`config.mk`:
```
export PLATFORM = asap7
export DESIGN_NAME = divu_sequencer
export DESIGN_NICKNAME = d
export VERILOG_FILES = /design/src/rtl/divu_sequencer.sv
export SDC_FILE = /design/constraint.sdc
export NUM_CORES = 1
export LEC_CHECK = 0
export BUFFER_PORTS_ARGS = -buffer_cell BUFx2_ASAP7_75t_R
export CAP_MARGIN = 10
export CORE_MARGIN = 1.2
export CORE_UTILIZATION = 40
export CORNER = BC
export CTS_BUF_LIST = BUFx16f_ASAP7_75t_R
export DETAILED_ROUTE_END_ITERATION = 10
export SKIP_CTS_REPAIR_TIMING = 1
export SYNTH_ARGS = -nofsm -noshare
export SYNTH_HDL_FRONTEND = slang
export SYNTH_SLANG_ARGS = --single-unit
```
`constraint.sdc`:
```
# times in ps, capacitances in fF
create_clock -name clock -period 300 [get_ports clock]
set_input_delay 15 -clock clock [delete_from_list [all_inputs] [get_ports clock]]
set_output_delay 15 -clock clock [all_outputs]
set_load 0.5 [all_outputs]
```
`src/rtl/divu_sequencer.sv`:
```
// DIV/DIVU control stage: screens divide-by-zero, issues magnitudes to the
// unsigned divider core, applies sign fixup and owns the HI/LO registers.
module divu_sequencer #(
  parameter int TIMEOUT_CYCLES = 40,
  parameter int CNT_W          = 6
) (
  input  logic        clock,
  input  logic        reset,
  input  logic        start,
  input  logic        op_signed,
  input  logic [31:0] op_a,
  input  logic [31:0] op_b,
  input  logic        mthi,
  input  logic        mtlo,
  input  logic [31:0] wdata,
  output logic        busy,
  output logic        done,
  output logic        div_by_zero,
  output logic        timeout,
  output logic        div_valid,
  output logic [31:0] div_dividend,
  output logic [31:0] div_divisor,
  input  logic        div_ready,
  input  logic [31:0] div_quotient,
  input  logic [31:0] div_remainder,
  output logic [31:0] hi,
  output logic [31:0] lo,
  output logic [2:0]  fsm_state
);

  // Core handshake: div_valid is a single-cycle issue strobe; the core answers
  // with a single div_ready cycle carrying quotient/remainder, honoured in WAIT only.
  typedef enum logic [2:0] {
    IDLE  = 3'd0,
    ISSUE = 3'd1,
    WAIT  = 3'd2,
    FIXUP = 3'd3,
    DONE  = 3'd4
  } state_t;

  localparam logic [CNT_W-1:0] CNT_LIMIT = CNT_W'(TIMEOUT_CYCLES);

  state_t            state, state_next;
  logic [CNT_W-1:0]  cnt;
  logic              neg_q, neg_r;
  logic [31:0]       q_reg, r_reg;
  logic [31:0]       a_mag, b_mag;
  logic              b_zero;

  assign fsm_state = state;
  assign b_zero    = (op_b == 32'd0);
  // 0x80000000 negates to itself, which is the correct unsigned magnitude.
  assign a_mag     = (op_signed && op_a[31]) ? (~op_a + 32'd1) : op_a;
  assign b_mag     = (op_signed && op_b[31]) ? (~op_b + 32'd1) : op_b;

  always_ff @(posedge clock) begin
    if (reset) state <= IDLE;
    else       state <= state_next;
  end

  always_comb begin
    state_next = state;
    busy       = 1'b0;
    done       = 1'b0;
    div_valid  = 1'b0;
    case (state)
      IDLE:  if (start) state_next = b_zero ? DONE : ISSUE;
      ISSUE: begin
        busy       = 1'b1;
        div_valid  = 1'b1;
        state_next = WAIT;
      end
      WAIT: begin
        busy = 1'b1;
        if (div_ready)             state_next = FIXUP;
        else if (cnt == CNT_LIMIT) state_next = DONE;
      end
      FIXUP: begin
        busy       = 1'b1;
        state_next = DONE;
      end
      DONE: begin
        done       = 1'b1;
        state_next = IDLE;
      end
      default: state_next = IDLE;
    endcase
  end

  always_ff @(posedge clock) begin
    if (reset) begin
      cnt          <= '0;
      neg_q        <= 1'b0;
      neg_r        <= 1'b0;
      q_reg        <= 32'd0;
      r_reg        <= 32'd0;
      div_dividend <= 32'd0;
      div_divisor  <= 32'd0;
      div_by_zero  <= 1'b0;
      timeout      <= 1'b0;
      hi           <= 32'd0;
      lo           <= 32'd0;
    end else begin
      case (state)
        IDLE: if (start) begin
          div_by_zero <= b_zero;
          timeout     <= 1'b0;
          if (!b_zero) begin
            div_dividend <= a_mag;
            div_divisor  <= b_mag;
            neg_q        <= op_signed & (op_a[31] ^ op_b[31]);
            neg_r        <= op_signed & op_a[31];
          end
        end
        ISSUE: cnt <= '0;
        WAIT: begin
          if (div_ready) begin
            q_reg <= div_quotient;
            r_reg <= div_remainder;
          end else if (cnt == CNT_LIMIT) begin
            timeout <= 1'b1;
          end else begin
            cnt <= cnt + CNT_W'(1);
          end
        end
        FIXUP: begin
          lo <= neg_q ? (32'd0 - q_reg) : q_reg;
          hi <= neg_r ? (32'd0 - r_reg) : r_reg;
        end
        default: ;
      endcase
      // FIXUP is a busy state, so MT writes never collide with the result write.
      if (!busy) begin
        if (mthi) hi <= wdata;
        if (mtlo) lo <= wdata;
      end
    end
  end

endmodule

```
==> summary.md, run 1 <==
| Metric | Value |
|---|---|
| Startpoint types | `flip-flop` |
| RePlAce Congestion | `0.569` |
| RSZ-0062 raised after global routing | `false` |
| Final setup viols | `0` |
| DR pass1 iterations | `4` |
| First-pass GRT wire length | `7070 um` |
| Crit Path Max Fanout | `11` |
| Core Util, Final | `0.511` |
| Final Hold Viols | `0` |
| Slowest cell delay on critical path | `55 ps` |
| Crit path arrival time | `303 ps` |
| Worst-Skew Late Latency | `54 ps` |
| R2R Path Start | `r_reg[0]$_SDFFE_PP0P_` |
| Via Count | `14900` |
| Grt total ovfl | `0` |
| Die X | `23.1 um` |
| Clock buffer depth | `3` |
| Pwr Density | `17900 nW/um2` |
| Tightest hold margin | `1.35 ps` |
| Initial DRC Count | `395` |
| Wire per inst | `2.47 um` |
| Hold Path Origin | `wdata[4]` |
| Syn_nets | `1534` |
| Num ports | `303` |
| Setup TNS | `0 ps` |
| Internal power of the cells | `2.63 mW` |
| Reg2reg end | `hi[29]$_SDFF_PP0_` |
| Sw Ratio | `0.320` |
| Worst-path clk slew | `14 ps` |
| Fin crit share | `0.858` |
| CP Class | `reg -> reg` |
| DP HPWL | `3680 um` |
| Antenna-violating nets left | `0` |
| YS warnings | `1` |
| Hold/Removal Path Class | `in -> reg` |
| Reg2reg path depth | `6` |
| Synthesized-area fraction occupied by adder cells | `0` |
| Core area | `424 um2` |
| # rows | `76` |
| Via density | `7.42` |
| Drt drc | `0` |
| Max Slew Vio Count | `0` |
| Port-buffer cells | `302` |
| Total CTS buffers | `14` |
| Clock skew | `5.24 ps` |
| Xor/xnor share of the synthesized area | `0.0951` |
| Compound-Gate Fraction of Synth Area | `0.271` |
| Max-cap viol count | `0` |
| Netlist cell types | `35` |
| Clk root buf | `BUFx16f` |
| Worst Hold Path EP | `hi[4]$_SDFF_PP0_` |
| Die area | `535 um2` |
| CP required | `345 ps` |
| Via count of the first global-routing pass | `12500` |
| Logic pwr share | `0.402` |
| Cells along the critical path | `AND4x1 -> AND4x1 -> AND3x1 -> AO21x1 -> XOR2x2 -> OA21x2` |
| Nets | `2020` |
| Clock share of power | `0.229` |
| Cell area after synthesis | `172 um2` |
| WP buf/inv | `0` |
| Worst Hold Depth | `4` |
| Area grow syn2layout | `26.0%` |
| CP max stage cell | `DFFHQNx1` |
| Mapped Cells | `1367` |
| Seq cells post-synth | `205` |
| Fmax | `3880 MHz` |
| Most frequent CP cell | `AND4x1` |
| Slew headroom | `0.654` |
| Seq/Total Area, Yosys | `0.347` |
| ANT cells | `0` |
| Ratio of cells with drive above 1 in the final layout | `0.525` |
| Leak Pwr | `142 nW` |
| GRT Total Usage | `0.103` |
| Minimum clock period | `257 ps` |
| Starting Density | `0.405` |
| Clock Sinks | `205` |
| Status | `finished clean` |
| Post-Route WL | `4980 um` |
| Largest net degree at the start of global routing | `54` |
| R2r setup slk | `43 ps` |
| H-Tree Depth | `1` |
| Simple-gate portion of the synthesized area | `0.200` |
| P_sw | `1.24 mW` |
| Worst Setup End Kind | `flip-flop` |
| Worst-Margin Slew | `111 ps` |
| Main combinational cell family by area after synthesis | `compound AO/OA/AOI/OAI gates` |
| Sequential power share | `0.369` |
| CTS tree | `done` |
| CP top delay family | `simple AND/OR/NAND/NOR gates` |
| DIE HEIGHT | `23.1 um` |
| Max VDD drop | `7520 uV` |
| Synth Area per Inst | `0.126 um2` |
-- layer usage --
metal	track usage	routed length, um	vias to the layer above
M3	0.205	2380	922
M5	0.0241	190	0
M2	0.232	1860	8088
M4	0.0419	555	168
M6	0	0	0
M1	-	-	5750
M7	0	0	-
-- cell type report --
cell class,count,area (um2)
fill,2314,208
multi-input combinational,906,97.4
sequential,205,59.8
timing repair buffer,572,42.6
inverter,154,6.75
clock buffer,15,4.81
tap,152,4.43
clock inverter,9,0.933
-- power groups by stage --
stage,clock [mW],sequential [mW],combinational [mW]
2_1_floorplan,0,1.43,1.19
3_3_place_gp,0,1.46,1.47
3_5_place_dp,0,1.46,1.48
4_1_cts,0.895,1.43,1.48
5_1_grt,0.922,1.44,1.63
6_report,0.887,1.43,1.56
-- cell usage after synthesis, drive strengths merged --
cell    number  share of area
DFFHQN     205           0.35
INV        154          0.039
OA211      138          0.094
AO21       123          0.063
NAND2      103          0.053
BUF        102          0.047
OR3         69          0.035
OA21        65          0.039
AND3        56          0.029
AND2        55          0.028
XNOR2       52          0.048
XOR2        50          0.047
AND4        34          0.020
AOI21       30          0.020
OAI21       22          0.015
AO32        20          0.014
OR4         18          0.011
AO221       16          0.014
OR2         13         0.0066
NOR2        12         0.0061
AND5         9         0.0061
AO22         5         0.0038
OR5          5         0.0034
AOI211       4         0.0041
AO31         2         0.0027
AOI221       2         0.0024
NAND3        2         0.0019
OA31         1         0.0013
-- layout by cell type, fill, tap and decap left out, drive strengths merged --
cell type | netlist | layout
OA31 | 1 | 1
AOI21 | 30 | 30
NAND2 | 103 | 103
DFFHQN | 205 | 205
OA211 | 138 | 138
XNOR2 | 52 | 52
NAND3 | 2 | 2
AO31 | 2 | 2
AO22 | 5 | 5
OR5 | 5 | 5
OAI21 | 22 | 22
OR2 | 13 | 13
AO21 | 123 | 123
INV | 154 | 162
OR4 | 18 | 18
OA21 | 65 | 65
AO221 | 16 | 16
AOI211 | 4 | 4
AND3 | 56 | 56
NOR2 | 12 | 12
BUF | 102 | 587
AND5 | 9 | 9
CKINVDC | 0 | 1
XOR2 | 50 | 50
AND4 | 34 | 34
AND2 | 55 | 55
AO32 | 20 | 20
AOI221 | 2 | 2
OR3 | 69 | 69
-- cells by family after synthesis --
group,Yosys count
flip-flops,205
AO/OA/AOI/OAI,428
XOR/XNOR,102
AND/OR/NAND/NOR,376
buffers and inverters,256
-- per-stage QoR --
| stage | setup slack [ps] | std cells | cell area, um2 | power [mW] |
|---|---|---|---|---|
| 3_5_place_dp | 42.2 | 1747 | 193 | 2.94 |
| 5_1_grt | 35.3 | 2013 | 217 | 3.99 |
| 4_1_cts | 43.8 | 1771 | 199 | 3.81 |
| 2_1_floorplan | 67.2 | 1367 | 172 | 2.62 |
| 3_3_place_gp | 45.2 | 1747 | 193 | 2.94 |
| 6_report | 42.5 | 2013 | 217 | 3.88 |
-- tightest hold or removal path: cells and delay by family --
family | cells | cell delay [ps]
buf+inv | 2 | 25
compound gates | 1 | 14
simple gates | 1 | 13
-- worst max path at each step --
stage | from | end | slack (ps) | cells past startpoint
floorplan | r_reg[0]$_SDFFE_PP0P_ | hi[24]$_SDFF_PP0_ | 67 | 9
global placement | r_reg[0]$_SDFFE_PP0P_ | hi[29]$_SDFF_PP0_ | 45 | 6
detailed placement | r_reg[0]$_SDFFE_PP0P_ | hi[29]$_SDFF_PP0_ | 42 | 6
CTS | r_reg[0]$_SDFFE_PP0P_ | hi[29]$_SDFF_PP0_ | 44 | 6
global route | r_reg[0]$_SDFFE_PP0P_ | hi[29]$_SDFF_PP0_ | 35 | 6
finish | r_reg[0]$_SDFFE_PP0P_ | hi[29]$_SDFF_PP0_ | 43 | 6
No activity file was read; power rests on OpenSTA's default activity.
==> run 2, diff against run 1 <==
--- a/config.mk
+++ b/config.mk
@@ -7,11 +7,14 @@
 export LEC_CHECK = 0
 export BUFFER_PORTS_ARGS = -buffer_cell BUFx2_ASAP7_75t_R
 export CAP_MARGIN = 10
+export CELL_PAD_IN_SITES_DETAIL_PLACEMENT = 2
+export CELL_PAD_IN_SITES_GLOBAL_PLACEMENT = 2
 export CORE_MARGIN = 1.2
-export CORE_UTILIZATION = 40
+export CORE_UTILIZATION = 35
 export CORNER = BC
 export CTS_BUF_LIST = BUFx16f_ASAP7_75t_R
 export DETAILED_ROUTE_END_ITERATION = 10
+export PLACE_DENSITY_LB_ADDON = 0.1
 export SKIP_CTS_REPAIR_TIMING = 1
 export SYNTH_ARGS = -nofsm -noshare
 export SYNTH_HDL_FRONTEND = slang
==> summary.md, run 2 (synthesized netlist as in run 1, its figures left out) <==
| Metric | Value |
|---|---|
| Hold Path Origin | `op_a[9]` |
| Post-Route WL | `5750 um (+16%)` |
| Worst-Skew Late Latency | `54 ps (about the same)` |
| Via density | `7.41 (about the same)` |
| Total CTS buffers | `14 (unchanged)` |
| R2r setup slk | `52 ps (+9 ps)` |
| Die area | `604 um2 (+13%)` |
| RePlAce Congestion | `0.561 (-1.4%)` |
| GRT Total Usage | `0.102 (-0.00128)` |
| Worst-path clk slew | `15 ps (about the same)` |
| Worst Hold Path EP | `div_dividend[9]$_SDFFE_PP0P_` |
| Wire per inst | `2.82 um (+14%)` |
| Via Count | `15100 (+1.2%)` |
| Worst Hold Depth | `4 (unchanged)` |
| Slew headroom | `0.660 (+0.00610)` |
| DP HPWL | `4180 um (+13%)` |
| Ratio of cells with drive above 1 in the final layout | `0.526 (+0.000600)` |
| Max-cap viol count | `0 (unchanged)` |
| Crit Path Max Fanout | `11 (unchanged)` |
| Clock buffer depth | `3 (unchanged)` |
| Leak Pwr | `143 nW (+0.60%)` |
| Core area | `483 um2 (+14%)` |
| Fin crit share | `0.827 (-0.0314)` |
| CTS tree | `done` |
| Reg2reg path depth | `6 (unchanged)` |
| Minimum clock period | `248 ps (-9.43 ps)` |
| Initial DRC Count | `261 (-34%)` |
| Final setup viols | `0 (unchanged)` |
| Num ports | `303 (unchanged)` |
| Placed cell count | `1765 (+1.0%)` |
| Fmax | `4030 MHz (+3.8%)` |
| Register area | `59.8 um2 (unchanged)` |
| Max Slew Vio Count | `0 (unchanged)` |
| M2 wire length | `2250 um (+21%)` |
| Drt drc | `0 (unchanged)` |
| Wire length on M3 | `2830 um (+19%)` |
| Crit path arrival time | `295 ps (-8 ps)` |
| Status | `finished clean` |
| RSZ-0062 raised after global routing | `false` |
| Wire length on M4 | `469 um (-15%)` |
| Fin cells | `2038 (+1.2%)` |
| Most common cell after layout, fill and taps aside | `BUFx2` |
| Tightest hold margin | `0.559 ps (-0.786 ps)` |
| Port-buffer cells | `302 (unchanged)` |
| Starting Density | `0.356 (-0.0492)` |
| Fillers | `3325 (+44%)` |
| DIE HEIGHT | `24.6 um (+6.2%)` |
| Max VDD drop | `9050 uV (+20%)` |
| R2R Path Start | `r_reg[5]$_SDFFE_PP0P_` |
| Worst Setup End Kind | `flip-flop` |
| Clk root buf | `BUFx16f` |
| Core Util, Final | `0.451 (-0.0595)` |
| Area grow syn2layout | `26.7%` |
| Die X | `24.6 um (+6.2%)` |
| # rows | `81 (+6.6%)` |
| Hold/Removal Path Class | `in -> reg` |
| DR pass1 iterations | `4 (unchanged)` |
| Via count of the first global-routing pass | `13400 (+7.4%)` |
| Clock Sinks | `205 (unchanged)` |
| Most frequent cells in the layout | `BUFx2, DFFHQNx1, INVx1` |
| H-Tree Depth | `1 (unchanged)` |
| Final Hold Viols | `0 (unchanged)` |
| Reg2reg end | `hi[29]$_SDFF_PP0_` |
| Multi-input logic area | `97.4 um2 (unchanged)` |
| CP Class | `reg -> reg` |
| Startpoint types | `flip-flop` |
| Clock skew | `4.26 ps (-0.984 ps)` |
| Antenna-violating nets left | `0 (unchanged)` |
| Grt total ovfl | `0 (unchanged)` |
| CP required | `347 ps (about the same)` |
| Largest net degree at the start of global routing | `55 (+1.9%)` |
| Setup TNS | `0 ps (unchanged)` |
| Pwr Density | `17900 nW/um2 (about the same)` |
| First-pass GRT wire length | `7830 um (+11%)` |
| Critical path startpoint | `r_reg[5]$_SDFFE_PP0P_` |
| ANT cells | `0 (unchanged)` |
| Worst-Margin Slew | `109 ps (-1.95 ps)` |
| Nets | `2035 (+0.74%)` |
-- run 2: cell types whose count changed in the layout (fill, tap and decap cells not counted), moves of 4 or more --
cell | before | now
BUFx3 | 20 | 29
INVx1 | 153 | 159
INVx2 | 7 | 3
BUFx2 | 544 | 551
-- run 2: per-layer routing --
layer / global-route usage / vias up / share of wire
M1: - / 5780 / -
M4: 0.0350 / 180 / 0.082
M7: 0 / - / 0
M6: 0.00181 / 2 / 0.0012
M2: 0.228 / 8411 / 0.39
M3: 0.203 / 732 / 0.49
M5: 0.0301 / 4 / 0.035
-- run 2: worst max-delay path by stage --
stage               cells after the start                            end  slack [ps]
floorplan                               9              hi[24]$_SDFF_PP0_          67
global placement                        7  div_dividend[13]$_SDFFE_PP0P_          39
detailed placement                      7   div_divisor[12]$_SDFFE_PP0P_          36
CTS                                     6              hi[29]$_SDFF_PP0_          54
global route                            6              hi[29]$_SDFF_PP0_          46
finish                                  6              hi[29]$_SDFF_PP0_          52
-- run 2: power breakdown --
group          switching, mW  internal, mW
Sequential             0.115          1.32
Clock                  0.406         0.466
Combinational          0.733         0.855
-- run 2: cell type report --
class                           count  area share
Timing Repair Buffer              587       0.201
Inverter                          154      0.0310
Tap cell                          162      0.0217
Clock inverter                      9     0.00321
Clock buffer                       15      0.0221
Multi-Input combinational cell    906       0.447
Sequential cell                   205       0.274
-- run 2: worst max-delay path: stages, from the launching register on --
cell      delay (ps)
DFFHQNx1          53
AND4x1            37
AND4x1            51
AND3x1            35
AO21x1            19
XOR2x2            26
OA21x2            15
-- run 2: per-stage QoR --
stage               setup WS [ps]  cell area, um2  power [mW]
floorplan                    67.2             172        2.62
global placement             38.9             194        2.97
detailed placement           36.4             194        2.98
CTS                          54.4             200        3.83
global route                 45.7             218        4.02
finish                       52.0             218        3.89
==> run 3, diff against run 2 <==
--- a/config.mk
+++ b/config.mk
@@ -5,6 +5,7 @@
 export SDC_FILE = /design/constraint.sdc
 export NUM_CORES = 1
 export LEC_CHECK = 0
+export ABC_AREA = 1
 export BUFFER_PORTS_ARGS = -buffer_cell BUFx2_ASAP7_75t_R
 export CAP_MARGIN = 10
 export CELL_PAD_IN_SITES_DETAIL_PLACEMENT = 2
==> constraint.sdc (replaced) <==
# times in ps, capacitances in fF
create_clock -name clock -period 230 [get_ports clock]
set_input_delay 11.5 -clock clock [delete_from_list [all_inputs] [get_ports clock]]
set_output_delay 11.5 -clock clock [all_outputs]
set_load 0.5 [all_outputs]
==> summary.md, run 3 <==
| Metric | Value |
|---|---|
| Status | `finished clean` |
| Max-cap viol count | `0 (unchanged)` |
| Minimum clock period | `222 ps (-25.7 ps)` |
| ANT cells | `0 (unchanged)` |
| # rows | `85 (+4.9%)` |
| Hold/Removal Path Class | `in -> reg` |
| GRT Total Usage | `0.103 (+0.000597)` |
| Clk root buf | `BUFx16f` |
| Via density | `6.93 (-6.5%)` |
| Slew headroom | `0.467 (-0.193)` |
| Final Instance Area | `250 um2 (+15%)` |
| Grt total ovfl | `0 (unchanged)` |
| Fin crit share | `0.967 (+0.140)` |
| Wire length on M4 | `571 um (+22%)` |
| Total design power | `6.84 mW (+76%)` |
| Pwr Density | `27400 nW/um2 (+53%)` |
| DP HPWL | `4600 um (+10%)` |
| Placed Area | `215 um2 (+11%)` |
| Synth Flop Type | `DFFHQNx1` |
| Max VDD drop | `7360 uV (-19%)` |
| Clock buffer depth | `3 (unchanged)` |
| Worst-Margin Slew | `171 ps (+61.8 ps)` |
| Fin cells | `2459 (+21%)` |
| Startpoint types | `flip-flop` |
| Crit Path Max Fanout | `25 (+14)` |
| RePlAce Congestion | `0.574 (+2.4%)` |
| Fmax | `4500 MHz (+12%)` |
| Core area | `530 um2 (+9.8%)` |
| Logic pwr share | `0.515 (+0.107)` |
| R2R Path Start | `fsm_state[1]$_SDFFE_PP0P_` |
| Top cells by area, synth | `DFFHQNx1, OA21x2, AOI21x1` |
| Seq cells post-synth | `205 (unchanged)` |
| Wire per inst | `2.68 um (-5.1%)` |
| Fin worst setup slack | `7.63 ps (-44.3 ps)` |
| Most frequent cells in the layout | `BUFx2, INVx1, DFFHQNx1` |
| Critical path startpoint | `fsm_state[1]$_SDFFE_PP0P_` |
| Starting Density | `0.355 (-0.00104)` |
| Worst Hold Depth | `5 (+1)` |
| Worst Setup End Kind | `flip-flop` |
| Die X | `25.6 um (+4.2%)` |
| Clock Sinks | `205 (unchanged)` |
| Top cells by count, synth | `INVx1, DFFHQNx1, OA21x2` |
| Area grow syn2layout | `32.8%` |
| Via count of the first global-routing pass | `14900 (+11%)` |
| Initial DRC Count | `202 (-23%)` |
| Worst-path clk slew | `15 ps (about the same)` |
| Sequential power share | `0.318 (-0.050)` |
| Netlist cell types | `37 (+5.7%)` |
| Largest area contributor in the netlist | `DFFHQNx1` |
| Pre-CTS setup slack | `1.39 ps (-35.1 ps)` |
| Nets | `2448 (+20%)` |
| Tightest hold margin | `0.730 ps (+0.171 ps)` |
| Crit path arrival time | `263 ps (-32 ps)` |
| Top-count cell post-synth | `INVx1` |
| Reg2reg end | `div_dividend[14]$_SDFFE_PP0P_` |
| Synth top area share | `0.317 (-0.0301)` |
| Final setup viols | `0 (unchanged)` |
| Setup TNS | `0 ps (unchanged)` |
| Core Util, Final | `0.472 (+0.0204)` |
| CTS tree | `done` |
| End of the critical path | `div_dividend[14]$_SDFFE_PP0P_` |
| Num ports | `303 (unchanged)` |
| DR pass1 iterations | `4 (unchanged)` |
| First-pass GRT wire length | `8420 um (+7.5%)` |
| Leak Pwr | `160 nW (+12%)` |
| Reg2reg path depth | `7 (+1)` |
| DIE HEIGHT | `25.6 um (+4.2%)` |
| CP required | `271 ps (-76 ps)` |
| Most common cell after layout, fill and taps aside | `BUFx2` |
| Worst-Skew Late Latency | `56 ps (about the same)` |
| Max Slew Vio Count | `0 (unchanged)` |
| YS warnings | `1 (unchanged)` |
| Mapped Cells | `1583 (+16%)` |
| R2r setup slk | `8 ps (-44 ps)` |
| CP Class | `reg -> reg` |
| Ratio of cells with drive above 1 in the final layout | `0.488 (-0.0372)` |
| Sw Ratio | `0.395 (+0.0734)` |
| Syn_nets | `1750 (+14%)` |
| Wire length on M3 | `3340 um (+18%)` |
| Cell area after synthesis | `188 um2 (+9.5%)` |
| Post-Route WL | `6590 um (+15%)` |
| M2 wire length | `2490 um (+11%)` |
| Die area | `655 um2 (+8.5%)` |
| Async set-reset flop share out of synthesis | `0 (unchanged)` |
| Clock share of power | `0.168 (-0.056)` |
| Antenna-violating nets left | `0 (unchanged)` |
| Synth Area per Inst | `0.119 um2 (-5.4%)` |
| Total CTS buffers | `14 (unchanged)` |
| Clock skew | `5.41 ps (+1.16 ps)` |
| Drt drc | `0 (unchanged)` |
| P_sw | `2.71 mW (+120%)` |
| Internal power of the cells | `4.14 mW (+57%)` |
| RSZ-0062 raised after global routing | `true` |
| Port-buffer cells | `302 (unchanged)` |
| Largest net degree at the start of global routing | `55 (unchanged)` |
| Final Hold Viols | `0 (unchanged)` |
| H-Tree Depth | `1 (unchanged)` |
| Via Count | `17000 (+13%)` |
| Seq/Total Area, Yosys | `0.317 (-0.0301)` |
| Placed cell count | `2029 (+15%)` |
-- run 3: area by class of cell --
class	instances	area, um2
tap	170	4.96
timing repair buffer	761	57.4
sequential	205	59.8
clock buffer	15	4.81
clock inverter	9	0.510
fill	3791	280
multi-input combinational	1032	111
inverter	267	11.7
-- run 3: worst min path at each step --
stage	from	endpoint	slack (ps)
2_1_floorplan	op_a[0]	div_dividend[0]$_SDFFE_PP0P_	12
3_3_place_gp	op_b[27]	div_divisor[27]$_SDFFE_PP0P_	28
3_5_place_dp	op_b[29]	div_divisor[29]$_SDFFE_PP0P_	28
4_1_cts	op_b[29]	div_divisor[29]$_SDFFE_PP0P_	-36
5_1_grt	wdata[11]	lo[11]$_SDFF_PP0_	-0.2
6_report	wdata[20]	lo[20]$_SDFF_PP0_	0.7
-- run 3: metal layers --
layer,vias to the layer above,global-route usage,share of wire
M5,0,0.0233,0.029
M3,733,0.207,0.51
M7,-,0,0
M6,0,0,0
M2,9527,0.223,0.38
M1,6622,-,-
M4,166,0.0451,0.087
-- run 3: power by group through the flow --
stage          Sequential [mW]  Clock, mW  Combinational, mW
2_1_floorplan             2.17          0               2.57
3_3_place_gp              2.21          0               3.26
3_5_place_dp              2.21          0               3.29
4_1_cts                   2.17       1.16               3.30
5_1_grt                   2.19       1.19               3.70
6_report                  2.17       1.15               3.52
-- run 3: kinds of logic (layout without fill, tap and decap cells) --
family / Yosys count / count (layout) / share of synthesized area
AOI/OAI and AO/OA: 542 / 542 / 0.325
and+or+nand+nor: 432 / 432 / 0.215
buffers and inverters: 346 / 1052 / 0.0936
DFF: 205 / 205 / 0.317
xor gates and xnor gates: 58 / 58 / 0.0494
-- run 3: worst max-delay path: stages, from the launching register on --
cell,delay (ps)
DFFHQNx1,45
NAND2x1,25
NOR2x1,21
AND2x2,24
OAI21x1,13
NAND2x2,14
BUFx6f,21
OAI22x1,23
